<file path="src/rtl/alu_pkg.sv">
// Shared ALU types and constants for the sequential divider.
package alu_pkg;

    localparam int DIV_W = 32;
    localparam logic [DIV_W-1:0] DIV_ZERO_Q = 32'hFFFFFFFF;
    localparam logic [DIV_W-1:0] DIV_OVF_Q  = 32'h80000000;

    // Encoding matches funct3[1:0] of the RISC-V M-extension divide ops.
    typedef enum logic [1:0] {
        DIV  = 2'b00,
        DIVU = 2'b01,
        REM  = 2'b10,
        REMU = 2'b11
    } div_op_e;

    typedef enum logic [1:0] {
        IDLE = 2'b00,
        CALC = 2'b01,
        FIX  = 2'b10,
        DONE = 2'b11
    } div_state_e;

    // Two's-complement negation, modulo 2^32.
    function automatic logic [DIV_W-1:0] neg_w(input logic [DIV_W-1:0] x);
        return (~x) + 1'b1;
    endfunction

endpackage

</file>
<file path="src/rtl/div_step.sv">
// One combinational non-restoring divide step.
// The accumulator carries one guard bit above the data width so that
// unsigned divisors of 2^31 and above cannot overflow the partial remainder.
module div_step
    import alu_pkg::*;
(
    input  logic [DIV_W:0] a,
    input  logic [DIV_W:0] d,
    input  logic           in_bit,
    output logic [DIV_W:0] a_next,
    output logic           q_bit
);

    logic [DIV_W:0] shift;

    // Shift in the next dividend bit, then add or subtract depending on the
    // sign of the current partial remainder.
    always_comb begin
        shift  = {a[DIV_W-1:0], in_bit};
        a_next = a[DIV_W] ? (shift + d) : (shift - d);
        q_bit  = ~a_next[DIV_W];
    end

endmodule

</file>
<file path="src/rtl/div_seq_ctrl.sv">
// Multi-cycle non-restoring divide sequencer for DIV/DIVU/REM/REMU.
// STEPS chained steps are evaluated per clock; divide-by-zero and signed
// overflow are resolved at accept without iterating.
module div_seq_ctrl
    import alu_pkg::*;
#(
    parameter int STEPS = 1,
    parameter int TAG_W = 5
) (
    input  logic             iClk,
    input  logic             iRst_n,
    input  logic             iValid,
    output logic             oReady,
    input  logic [1:0]       iOp,
    input  logic [31:0]      iDividend,
    input  logic [31:0]      iDivisor,
    input  logic [TAG_W-1:0] iTag,
    input  logic             iFlush,
    output logic             oValid,
    input  logic             iReady,
    output logic [31:0]      oResult,
    output logic [TAG_W-1:0] oTag,
    output logic             oBusy
);

    div_state_e         state_reg;
    div_op_e            op_reg;
    logic               sd_reg;
    logic               sv_reg;
    logic [TAG_W-1:0]   tag_reg;
    logic [TAG_W-1:0]   otag_reg;
    logic [DIV_W:0]     a_reg;
    logic [DIV_W-1:0]   q_reg;
    logic [DIV_W-1:0]   dvs_reg;
    logic [5:0]         cnt_reg;
    logic [5:0]         cnt_next;
    logic [DIV_W-1:0]   result_reg;
    logic               valid_reg;

    // Request decode on the raw operands.
    div_op_e            op_in;
    logic               in_signed;
    logic               in_rem;
    logic               in_sd;
    logic               in_sv;
    logic [DIV_W-1:0]   dvd_mag;
    logic [DIV_W-1:0]   dvs_mag;
    logic               div_zero;
    logic               div_ovf;
    logic [DIV_W-1:0]   special_result;

    // Post-iteration correction values.
    logic [DIV_W-1:0]   r_mag;
    logic [DIV_W-1:0]   q_fix;
    logic [DIV_W-1:0]   r_fix;
    logic [DIV_W-1:0]   fix_result;

    // Step chain: element 0 is the registered state, element STEPS the
    // value written back at the end of a CALC cycle.
    logic [DIV_W:0]     a_chain [STEPS+1];
    logic [DIV_W-1:0]   q_chain [STEPS+1];
    logic [STEPS-1:0]   qbit;

    assign op_in     = div_op_e'(iOp);
    assign in_signed = (op_in == DIV) || (op_in == REM);
    assign in_rem    = (op_in == REM) || (op_in == REMU);
    assign in_sd     = in_signed && iDividend[DIV_W-1];
    assign in_sv     = in_signed && iDivisor[DIV_W-1];
    assign dvd_mag   = in_sd ? neg_w(iDividend) : iDividend;
    assign dvs_mag   = in_sv ? neg_w(iDivisor) : iDivisor;
    assign div_zero  = (iDivisor == '0);
    assign div_ovf   = in_signed && (iDividend == DIV_OVF_Q) && (iDivisor == DIV_ZERO_Q);

    // Divide-by-zero wins over overflow; both finish straight from accept.
    always_comb begin
        if (div_zero) begin
            special_result = in_rem ? iDividend : DIV_ZERO_Q;
        end else begin
            special_result = in_rem ? '0 : DIV_OVF_Q;
        end
    end

    assign a_chain[0] = a_reg;
    assign q_chain[0] = q_reg;

    generate
        for (genvar gi = 0; gi < STEPS; gi++) begin : g_step
            div_step u_step (
                .a      (a_chain[gi]),
                .d      ({1'b0, dvs_reg}),
                .in_bit (q_chain[gi][DIV_W-1]),
                .a_next (a_chain[gi+1]),
                .q_bit  (qbit[gi])
            );
            assign q_chain[gi+1] = {q_chain[gi][DIV_W-2:0], qbit[gi]};
        end
    endgenerate

    assign cnt_next = cnt_reg + 6'(STEPS);

    // Restore a negative final remainder, then apply the operand signs.
    always_comb begin
        r_mag      = a_reg[DIV_W] ? (a_reg[DIV_W-1:0] + dvs_reg) : a_reg[DIV_W-1:0];
        q_fix      = (sd_reg ^ sv_reg) ? neg_w(q_reg) : q_reg;
        r_fix      = sd_reg ? neg_w(r_mag) : r_mag;
        fix_result = ((op_reg == REM) || (op_reg == REMU)) ? r_fix : q_fix;
    end

    // Sequencer FSM with registered result, tag and valid.
    always_ff @(posedge iClk) begin
        if (!iRst_n) begin
            state_reg  <= IDLE;
            op_reg     <= DIV;
            sd_reg     <= 1'b0;
            sv_reg     <= 1'b0;
            tag_reg    <= '0;
            otag_reg   <= '0;
            a_reg      <= '0;
            q_reg      <= '0;
            dvs_reg    <= '0;
            cnt_reg    <= '0;
            result_reg <= '0;
            valid_reg  <= 1'b0;
        end else if (iFlush) begin
            // Abort wins over accept and over the result handshake.
            state_reg <= IDLE;
            valid_reg <= 1'b0;
            cnt_reg   <= '0;
        end else begin
            case (state_reg)
                IDLE: begin
                    if (iValid) begin
                        op_reg  <= op_in;
                        tag_reg <= iTag;
                        sd_reg  <= in_sd;
                        sv_reg  <= in_sv;
                        dvs_reg <= dvs_mag;
                        a_reg   <= '0;
                        q_reg   <= dvd_mag;
                        cnt_reg <= '0;
                        if (div_zero || div_ovf) begin
                            result_reg <= special_result;
                            otag_reg   <= iTag;
                            valid_reg  <= 1'b1;
                            state_reg  <= DONE;
                        end else begin
                            state_reg  <= CALC;
                        end
                    end
                end
                CALC: begin
                    a_reg   <= a_chain[STEPS];
                    q_reg   <= q_chain[STEPS];
                    cnt_reg <= cnt_next;
                    if (cnt_next == 6'd32) begin
                        state_reg <= FIX;
                    end
                end
                FIX: begin
                    result_reg <= fix_result;
                    otag_reg   <= tag_reg;
                    valid_reg  <= 1'b1;
                    state_reg  <= DONE;
                end
                DONE: begin
                    if (iReady) begin
                        valid_reg <= 1'b0;
                        state_reg <= IDLE;
                    end
                end
                default: begin
                    state_reg <= IDLE;
                    valid_reg <= 1'b0;
                end
            endcase
        end
    end

    assign oReady  = (state_reg == IDLE);
    assign oBusy   = (state_reg != IDLE);
    assign oValid  = valid_reg;
    assign oResult = result_reg;
    assign oTag    = otag_reg;

endmodule

</file>
<file path="config.mk">
export PLATFORM = asap7
export DESIGN_NAME = div_seq_ctrl
export DESIGN_NICKNAME = d
export VERILOG_FILES = /design/src/rtl/alu_pkg.sv /design/src/rtl/div_step.sv /design/src/rtl/div_seq_ctrl.sv
export SDC_FILE = /design/constraint.sdc
export NUM_CORES = 1
export LEC_CHECK = 0
export CORE_MARGIN = 1.5
export CORE_UTILIZATION = 25
export CORNER = WC
export DETAILED_ROUTE_END_ITERATION = 10
export DONT_BUFFER_PORTS = 1
export SYNTH_ARGS = -nofsm -noshare
export SYNTH_HDL_FRONTEND = slang
export SYNTH_SLANG_ARGS = --single-unit
</file>
<file path="constraint.sdc">
# times in ps, capacitances in fF
create_clock -name iClk -period 1705 [get_ports iClk]
set_clock_uncertainty 10 [all_clocks]
set_input_delay 170.5 -clock iClk [delete_from_list [all_inputs] [get_ports iClk]]
set_output_delay 170.5 -clock iClk [all_outputs]
set_load 1 [all_outputs]
</file>
==> results_dict.tcl, run 1 <==
set metrics [dict create \
    io_buffer_count 0 \
    slew_violations 0 \
    dp_hpwl_um 6080 \
    clk_latency_ps 122 \
    path_depth 13 \
    fp-row-count 122 \
    worstHoldPathType "input port to flip-flop" \
    grt-ovfl-total 0 \
    hold_end "dvs_reg[15]" \
    grt_pass1_wl_um 11400 \
    syn_inst 2365 \
    worst_pin_slew_ps 261 \
    min_path_cells 2 \
    worstPathRequired_ps 1805 \
    wl_um 7940 \
    min_period_ps 1057 \
    yosys_warnings 1 \
    p_leak_nw 3470 \
    synthArstFlopShare_pct 0 \
    cap_violations 0 \
    cts_tree "built" \
    timing.fmax_ghz 0.946 \
    sw_frac_of_total_pct 34.5 \
    cts_max_level 4 \
    num-nets-final 2239 \
    ctsResizeCount 0 \
    synth_area_um2 277 \
    drc 0 \
    n_antenna_cell 0 \
    instances_no_fill 2480 \
    avgSynthCellArea_um2 0.117 \
    drt-initial-drc-count 625 \
    slowest_delay_ps 167 \
    critical_path_class "flip-flop to flip-flop" \
    clkTransAtPathRegs_ps 23 \
    cts_made_buffers 17 \
    drive_gt1_share_pct 41.1 \
    syn2layout_area_growth_pct 0.895 \
    hp-start "iDivisor[15]" \
    vias 21900 \
    place_inst 2448 \
    seqCellArea_um2 44.1 \
    cp.arrival_ps 1157 \
    wl_m4_um 914 \
    grt_max_degree 103 \
    drt_first_pass_iters 4 \
    wl_m3_um 3550 \
    rsz0062_at_grt "false" \
    die-width_um 36.3 \
    critPathCaptureType "flip-flop" \
    p_comb_share_pct 37.3 \
    die_height_um 36.3 \
    wl_per_cell_um 3.20 \
    ys_seq_area_share_pct 15.9 \
    power_switching_mw 0.119 \
    setup_violations 0 \
    die_area_mm2 0.00132 \
    root_buffer "BUFx8" \
    crit_path_top_delay_cell "AND4x1" \
    cp_top_family "simple AND/OR/NAND/NOR gates" \
    first_global_vias 18200 \
    track_usage_pct 7.01 \
    critPathMaxFanout 18 \
    clockBufferDepth 2 \
    largest_register_ffs 33 \
    synth_flop_cell "DFFHQNx1" \
    r2r_start "dvs_reg[4]" \
    io_pins 116 \
    fin_area_um2 280 \
    ant_nets 0 \
    p_int_mw 0.222 \
    status "completed" \
    fin_crit_sh_pct 62.0 \
    mostFrequentLayoutCells "XNOR2x2, OA211x2, AND2x2" \
    start_kind "flip-flop" \
    tns_ps 0 \
    power.density_mw_per_mm2 1230 \
    dpl_cell_area_um2 270 \
    final_common_cell "XNOR2x2" \
    synth_fp_nets 2443 \
    worstReg2RegEnd "a_reg[28]" \
    clock_sinks 151 \
    core_mm2 0.00110 \
    multi_input_area_um2 208 \
    gp_congestion 0.589 \
    slew_headroom_pct 18.4 \
    irDropWorstVdd_v 0.000808 \
    r2r_slack_ps 648 \
    synth.distinct_cells 44 \
    via_per_inst 8.84 \
    ys_seq_elements 151 \
    m2_length_um 3180 \
    p_clk_share_pct 34.0 \
    fill_cells 4746 \
    hold_buffers 0 \
    rr_worst_depth 13 \
    path_cells "AND5x1 > BUFx2 > AND4x1 > AO21x1 > XNOR2x2 > XNOR2x2 > AND4x1 > AO221x1 > AO21x1 > AO21x1 > XNOR2x2 > AO32x1 > AND2x2" \
    critPathBufInv 1 \
    cts_setup_buffers 0 \
    initial_utilization_pct 25.3 \
    hold_violations 0 \
    seq_power_share_pct 28.7 \
]
-- cell families (layout without fill, tap and decap cells) --
group                      after synthesis  count (layout)  synth area share (%)
and+or+nand+nor                        842             842                  28.4
DFF                                    151             151                  15.9
xor gates and xnor gates               247             247                  14.3
AOI/OAI and AO/OA                      709             709                  31.1
adders and majority gates               28              28                  1.38
buffers and inverters                  388             197                  8.92
-- stage by stage --
| stage | power (mW) | hold WS, ps | setup WS, ps | utilization, % |
|---|---|---|---|---|
| after CTS | 0.345 | 53.1 | 666 | 25.5 |
| final | 0.345 | 61.9 | 648 | 25.5 |
| after global routing | 0.354 | 54.7 | 630 | 25.5 |
| after global placement | 0.228 | 75.5 | 642 | 24.6 |
| after detailed placement | 0.229 | 75.1 | 636 | 24.6 |
| after floorplan | 0.220 | 72.5 | 732 | - |
-- how the worst max path moves through the flow --
| stage | from | endpoint |
|---|---|---|
| finish | dvs_reg[4] | a_reg[28] |
| global route | dvs_reg[4] | a_reg[28] |
| CTS | dvs_reg[4] | a_reg[28] |
| detailed placement | iDividend[4] | oResult[29] |
| global placement | iDividend[4] | oResult[29] |
| floorplan | a_reg[32] | q_reg[0] |
-- per-layer routing --
layer  track usage, %  part of all wire, %  up-vias
M7                  0                0.013        -
M6                  0                    0        2
M5               1.94                  3.7        4
M4               2.74                   12      169
M3               12.8                   45     1311
M2               16.9                   40    12400
M1                  -                    -     8062
-- Yosys cell counts (all sizes together), types with 7 or more instances --
cell / n / share of area, %
AOI221: 9 / 0.66
OR3: 120 / 3.8
AND4: 66 / 2.4
DFFHQN: 151 / 16
BUF: 248 / 6.7
AO31: 14 / 1.2
AND2: 158 / 5.0
AND5: 26 / 1.2
MAJ: 26 / 1.2
AO221: 18 / 0.95
OAI21: 54 / 2.3
AOI22: 15 / 0.79
NAND2: 152 / 4.8
AO211: 9 / 0.76
OA21: 114 / 4.2
AO32: 40 / 1.7
XNOR2: 180 / 10
AOI21: 28 / 1.2
AND3: 84 / 2.7
OR4: 47 / 1.7
NOR2: 71 / 2.2
AOI211: 45 / 2.8
OR2: 74 / 2.3
NAND3: 20 / 1.2
OA22: 19 / 1.0
INV: 140 / 2.2
AO22: 7 / 0.33
OAI22: 13 / 0.68
OA211: 160 / 6.7
OA31: 8 / 0.63
OR5: 17 / 0.72
NOR3: 7 / 0.41
XOR2: 67 / 3.9
AO21: 148 / 4.7
-- power groups by stage --
stage	logic [mW]	registers, mW	clock network (mW)
after floorplan	0.126	0.0945	0
after global placement	0.127	0.101	0
after detailed placement	0.127	0.101	0
after CTS	0.128	0.0988	0.118
after global routing	0.133	0.0994	0.121
final	0.129	0.0989	0.117
-- cell type report --
class | instances | share of cell area, %
clock buffer | 19 | 2.21
clock inverter | 13 | 1.40
inverter | 140 | 2.21
multi-input combinational | 1826 | 74.5
sequential | 151 | 15.8
tap | 306 | 3.19
timing repair buffer | 25 | 0.688
No activity file was read; power rests on OpenSTA's default activity.
==> run 2, diff against run 1 <==
==> constraint.sdc (replaced) <==
# times in ps, capacitances in fF
create_clock -name iClk -period 970 [get_ports iClk]
set_clock_uncertainty 10 [all_clocks]
set_input_delay 97 -clock iClk [delete_from_list [all_inputs] [get_ports iClk]]
set_output_delay 97 -clock iClk [all_outputs]
set_load 1 [all_outputs]
==> run 2 against run 1 <==
Critical endpoint is now q_reg[0]. First-iteration DRC count fell by 4.6%. Combinational power rose by 81%. Register-to-register slack got worse by 580 ps. Largest cell class unchanged.
==> results_dict.tcl, run 2 (synthesis gave the netlist of run 1 again) <==
set metrics [dict create \
    worstHoldPathType "input port to flip-flop" \
    irDropWorstVdd_v 0.00118 \
    setup_violations 0 \
    min_period_ps 901 \
    grt_max_degree 67 \
    min_path_cells 2 \
    vias 22300 \
    wl_per_cell_um 3.21 \
    n_antenna_cell 0 \
    tns_ps 0 \
    num-nets-final 2298 \
    critical_path_class "flip-flop to flip-flop" \
    hold_violations 0 \
    critPathMaxFanout 17 \
    die_height_um 36.3 \
    rr_worst_depth 12 \
    core_mm2 0.00110 \
    power.density_mw_per_mm2 2100 \
    cts_made_buffers 17 \
    grt_pass1_wl_um 11700 \
    wl_um 8150 \
    dp_hpwl_um 6240 \
    clock_sinks 151 \
    p_leak_nw 3540 \
    cap_violations 0 \
    cp.arrival_ps 1000 \
    status "completed" \
    largest_register_ffs 33 \
    hold_buffers 10 \
    critPathCaptureType "flip-flop" \
    path_cells "AND5x1 > AND4x1 > BUFx3 > AND4x1 > AND3x1 > OR2x2 > XNOR2x2 > XNOR2x2 > AND2x2 > AND3x1 > AOI221x1 > AO33x2" \
    cts_max_level 4 \
    io_pins 116 \
    ant_nets 0 \
    first_global_vias 18700 \
    cts_tree "built" \
    initial_utilization_pct 25.3 \
    die_area_mm2 0.00132 \
    p_total_mw 0.597 \
    clkTransAtPathRegs_ps 24 \
    syn2layout_area_growth_pct 2.44 \
    crit_path_top_delay_cell "DFFHQNx1" \
    gp_congestion 0.614 \
    worstReg2RegEnd "q_reg[0]" \
    grt-ovfl-total 0 \
    fill_cells 4842 \
    slew_headroom_pct 9.64 \
    die-width_um 36.3 \
    drt_first_pass_iters 4 \
    final_common_cell "XNOR2x2" \
    r2r_slack_ps 69 \
    mostFrequentLayoutCells "XNOR2x2, OA211x2, AND2x2" \
    root_buffer "BUFx8" \
    track_usage_pct 7.23 \
    io_buffer_count 0 \
    slew_violations 0 \
    worst_pin_slew_ps 289 \
    fp-row-count 122 \
    worstPathRequired_ps 1068 \
    drt-initial-drc-count 596 \
    r2r_start "dvs_reg[0]" \
    clk_latency_ps 131 \
    drc 0 \
    clockBufferDepth 2 \
    timing.fmax_ghz 1.11 \
    start_kind "flip-flop" \
    rsz0062_at_grt "false" \
    fin_crit_sh_pct 92.9 \
    drive_gt1_share_pct 42.6 \
    hp-start "iDividend[22]" \
    hold_end "oResult[22]" \
    final_core_util_pct 25.9 \
    slowest_delay_ps 119 \
    via_per_inst 8.77 \
    cts_setup_buffers 0 \
]
## run 2: cell types whose count changed in the layout (fill, tap and decap cells not counted), sizes merged
cell     previous run  this run
CKINVDC            11        12
INV               142       143
BUF                44       101
## run 2: per-layer routing
layer	GRT usage, %	up-vias	routed length [um]
M7	0	-	0
M6	0.00466	2	9
M5	1.88	6	286
M4	2.77	181	978
M3	13.4	1441	3640
M2	17.4	12500	3230
M1	-	8179	-
## run 2: final cells by class
| class | count | area, um2 | share of cell area, % |
|---|---|---|---|
| timing repair buffer | 84 | 6.46 | 2.28 |
| multi-input combinational | 1826 | 208 | 73.4 |
| clock inverter | 15 | 4.52 | 1.59 |
| clock buffer | 17 | 5.31 | 1.87 |
| tap | 306 | 8.92 | 3.14 |
| sequential | 151 | 44.1 | 15.5 |
| inverter | 140 | 6.18 | 2.18 |
## run 2: through the flow
step,hold WS [ps],area [um2],cells,worst slack [ps]
floorplan,72.5,277,2365,9.84
global placement,75.9,273,2497,72.4
detailed placement,75.0,273,2497,60.7
CTS,0.682,284,2539,77.8
global route,2.89,284,2539,48.4
finish,10.8,284,2539,68.7
## run 2: worst max-delay path by stage
stage	from	to	cells after the start
floorplan	a_reg[32]	q_reg[0]	19
global placement	iDividend[4]	oResult[1]	12
detailed placement	iDividend[4]	oResult[31]	12
CTS	dvs_reg[0]	a_reg[29]	13
global route	dvs_reg[0]	q_reg[0]	12
finish	dvs_reg[0]	q_reg[0]	12
## run 2: worst max-delay path, delay by kind of cell, from the launching register on
kind	cells	cell delay, ps
simple gates	7	436
buf+inv	1	59
xor+xnor	2	112
compound gates	2	130
flops	1	119
## run 2: power breakdown
part	internal [mW]	switching (mW)
logic	0.119	0.112
clock network	0.106	0.0890
registers	0.155	0.0126
==> run 3, diff against run 2 <==
--- a/config.mk
+++ b/config.mk
@@ -12,4 +12,6 @@
 export DONT_BUFFER_PORTS = 1
 export SYNTH_ARGS = -nofsm -noshare
 export SYNTH_HDL_FRONTEND = slang
+export SYNTH_HIERARCHICAL = 1
+export SYNTH_MINIMUM_KEEP_SIZE = 0
 export SYNTH_SLANG_ARGS = --single-unit
==> run 3 against run 2 <==
Critical path depth rose by 3. Clock-buffer cell count increased by 4. Combinational power increased by 17%. Global-route usage is 0.11 points higher. Register-to-register slack got worse by 14 ps. Sequential power about the same. Core utilization shrank 0.52 points. Via count grew 5.7%. Hold slack got worse by 1.6 ps. Synthesized cell count increased by 6.0%.
==> results_dict.tcl, run 3 <==
set metrics [dict create \
    worstHoldPathType "input port to flip-flop" \
    min_period_ps 916 \
    hold_buffers 26 \
    via_per_inst 8.83 \
    ant_nets 0 \
    pre_cts_slack_ps 76.7 \
    synth_fp_nets 2586 \
    dpl_cell_area_um2 285 \
    clock_sinks 151 \
    largest_register_ffs 33 \
    die-width_um 37.2 \
    syn2layout_area_growth_pct 1.04 \
    die_area_mm2 0.00138 \
    whs_ps 9.17 \
    gp_congestion 0.614 \
    track_usage_pct 7.35 \
    cap_violations 0 \
    multi_input_area_um2 218 \
    num-nets-final 2414 \
    synthArstFlopShare_pct 0 \
    wl_per_cell_um 3.29 \
    cts_setup_buffers 0 \
    p_clk_share_pct 30.0 \
    worstPathRequired_ps 1059 \
    yosys_warnings 33 \
    vias 23500 \
    synth_area_leaders "DFFHQNx1, XNOR2x2, BUFx2" \
    p_total_mw 0.631 \
    wl_um 8750 \
    syn_inst 2508 \
    start_kind "flip-flop" \
    post-route-worst-setup-slack_ps 54.2 \
    cts_made_buffers 17 \
    fill_cells 5058 \
    power.density_mw_per_mm2 2140 \
    io_pins 116 \
    io_buffer_count 0 \
    seqCellArea_um2 44.1 \
    clkTransAtPathRegs_ps 21 \
    hold_violations 0 \
    clockBufferDepth 2 \
    grt_pass1_wl_um 12400 \
    drt_first_pass_iters 5 \
    critical_path_class "flip-flop to flip-flop" \
    worst_pin_slew_ps 265 \
    power_switching_mw 0.218 \
    p_comb_share_pct 43.3 \
    critPathCaptureType "flip-flop" \
    grt-ovfl-total 0 \
    seq_power_share_pct 26.6 \
    p_int_mw 0.410 \
    cts_max_level 4 \
    ys_seq_elements 151 \
    rsz0062_at_grt "false" \
    fin_crit_sh_pct 94.4 \
    critPathMaxFanout 8 \
    first_global_vias 19800 \
    cts_tree "built" \
    synth.distinct_cells 50 \
    synth_common_cells "BUFx2, NAND2x1, AO21x1" \
    wl_m3_um 4210 \
    wl_m4_um 977 \
    m2_length_um 3280 \
    fin_area_um2 295 \
    die_height_um 37.2 \
    drc 0 \
    clk_latency_ps 131 \
    avgSynthCellArea_um2 0.116 \
    fp-row-count 126 \
    drt-initial-drc-count 744 \
    irDropWorstVdd_v 0.000875 \
    dp_hpwl_um 6640 \
    drive_gt1_share_pct 40.0 \
    setup_violations 0 \
    synth_top_area_share_pct 15.1 \
    slew_headroom_pct 17.2 \
    synth_area_um2 292 \
    yosysTopAreaCell "DFFHQNx1" \
    synth.most_common_cell "BUFx2" \
    n_antenna_cell 0 \
    p_leak_nw 3620 \
    root_buffer "BUFx8" \
    synth_flop_cell "DFFHQNx1" \
    sw_frac_of_total_pct 34.5 \
    ys_seq_area_share_pct 15.1 \
    mostFrequentLayoutCells "NAND2x1, AO21x1, INVx1" \
    final_common_cell "NAND2x1" \
    cp.arrival_ps 1005 \
    core_mm2 0.00116 \
    grt_max_degree 74 \
    status "completed" \
    initial_utilization_pct 25.1 \
    tns_ps 0 \
    timing.fmax_ghz 1.09 \
    slew_violations 0 \
]
## run 3: worst max-delay path: stages (launching register included)
cell and delay [ps]:
DFFHQNx1 104, INVx1 65, OR4x1 76, BUFx2 70, OA21x2 53, XNOR2x2 62
XOR2x2 60, AND3x1 44, AO21x1 38, AO31x2 48, AO31x2 42, AO221x2 62
XNOR2x1 40, AND3x1 38, AO21x1 25, OA211x2 38
## run 3: through the flow
stage / util (%) / std cells
floorplan: - / 2508
global placement: 24.5 / 2605
detailed placement: 24.5 / 2605
CTS: 25.4 / 2662
global route: 25.4 / 2664
finish: 25.4 / 2664
## run 3: logic make-up after synthesis
kind of cell / after synthesis / share of synthesized area [%]
XOR/XNOR: 250 / 13.8
other: 1 / 0.0150
buffers and inverters: 463 / 10.1
AO/OA/AOI/OAI: 706 / 30.1
adder cells (fa/ha/maj): 34 / 1.58
AND/OR/NAND/NOR: 903 / 29.3
flip-flops: 151 / 15.1
## run 3: final cells by class
class	instances	share of cell area [%]
clock buffers	21	2.16
clock inverters	10	0.485
inverters	164	2.45
multi-input cells	1893	74.0
flip-flops and latches	151	15.0
well taps	316	3.13
tie cells	1	0.0148
repair buffers	108	2.80
## run 3: per-layer routing
metal	global-route usage (%)	up-vias	share of wire (%)
M2	16.7	13200	38
M5	1.79	4	3.1
M7	0	-	0
M4	2.55	184	11
M6	0	0	0.080
M3	14.7	1542	48
M1	-	8591	-
## run 3: path summary, 6_finish.rpt
path                 startpoint          end  slack, ps  depth (start not counted)
hold / removal    iDividend[26]  oResult[26]          9                          3
setup reg to reg     dvs_reg[3]     q_reg[0]         54                         15
hold reg to reg     oResult[23]  oResult[23]         67                          1
setup / recovery     dvs_reg[3]     q_reg[0]         54                         15
## run 3: power by group through the flow
| stage | sequential (mW) | combinational [mW] | clock, mW |
|---|---|---|---|
| 6_report | 0.168 | 0.273 | 0.189 |
| 5_1_grt | 0.168 | 0.283 | 0.197 |
| 4_1_cts | 0.168 | 0.271 | 0.191 |
| 3_5_place_dp | 0.172 | 0.266 | 0 |
| 3_3_place_gp | 0.172 | 0.266 | 0 |
| 2_1_floorplan | 0.166 | 0.250 | 0 |
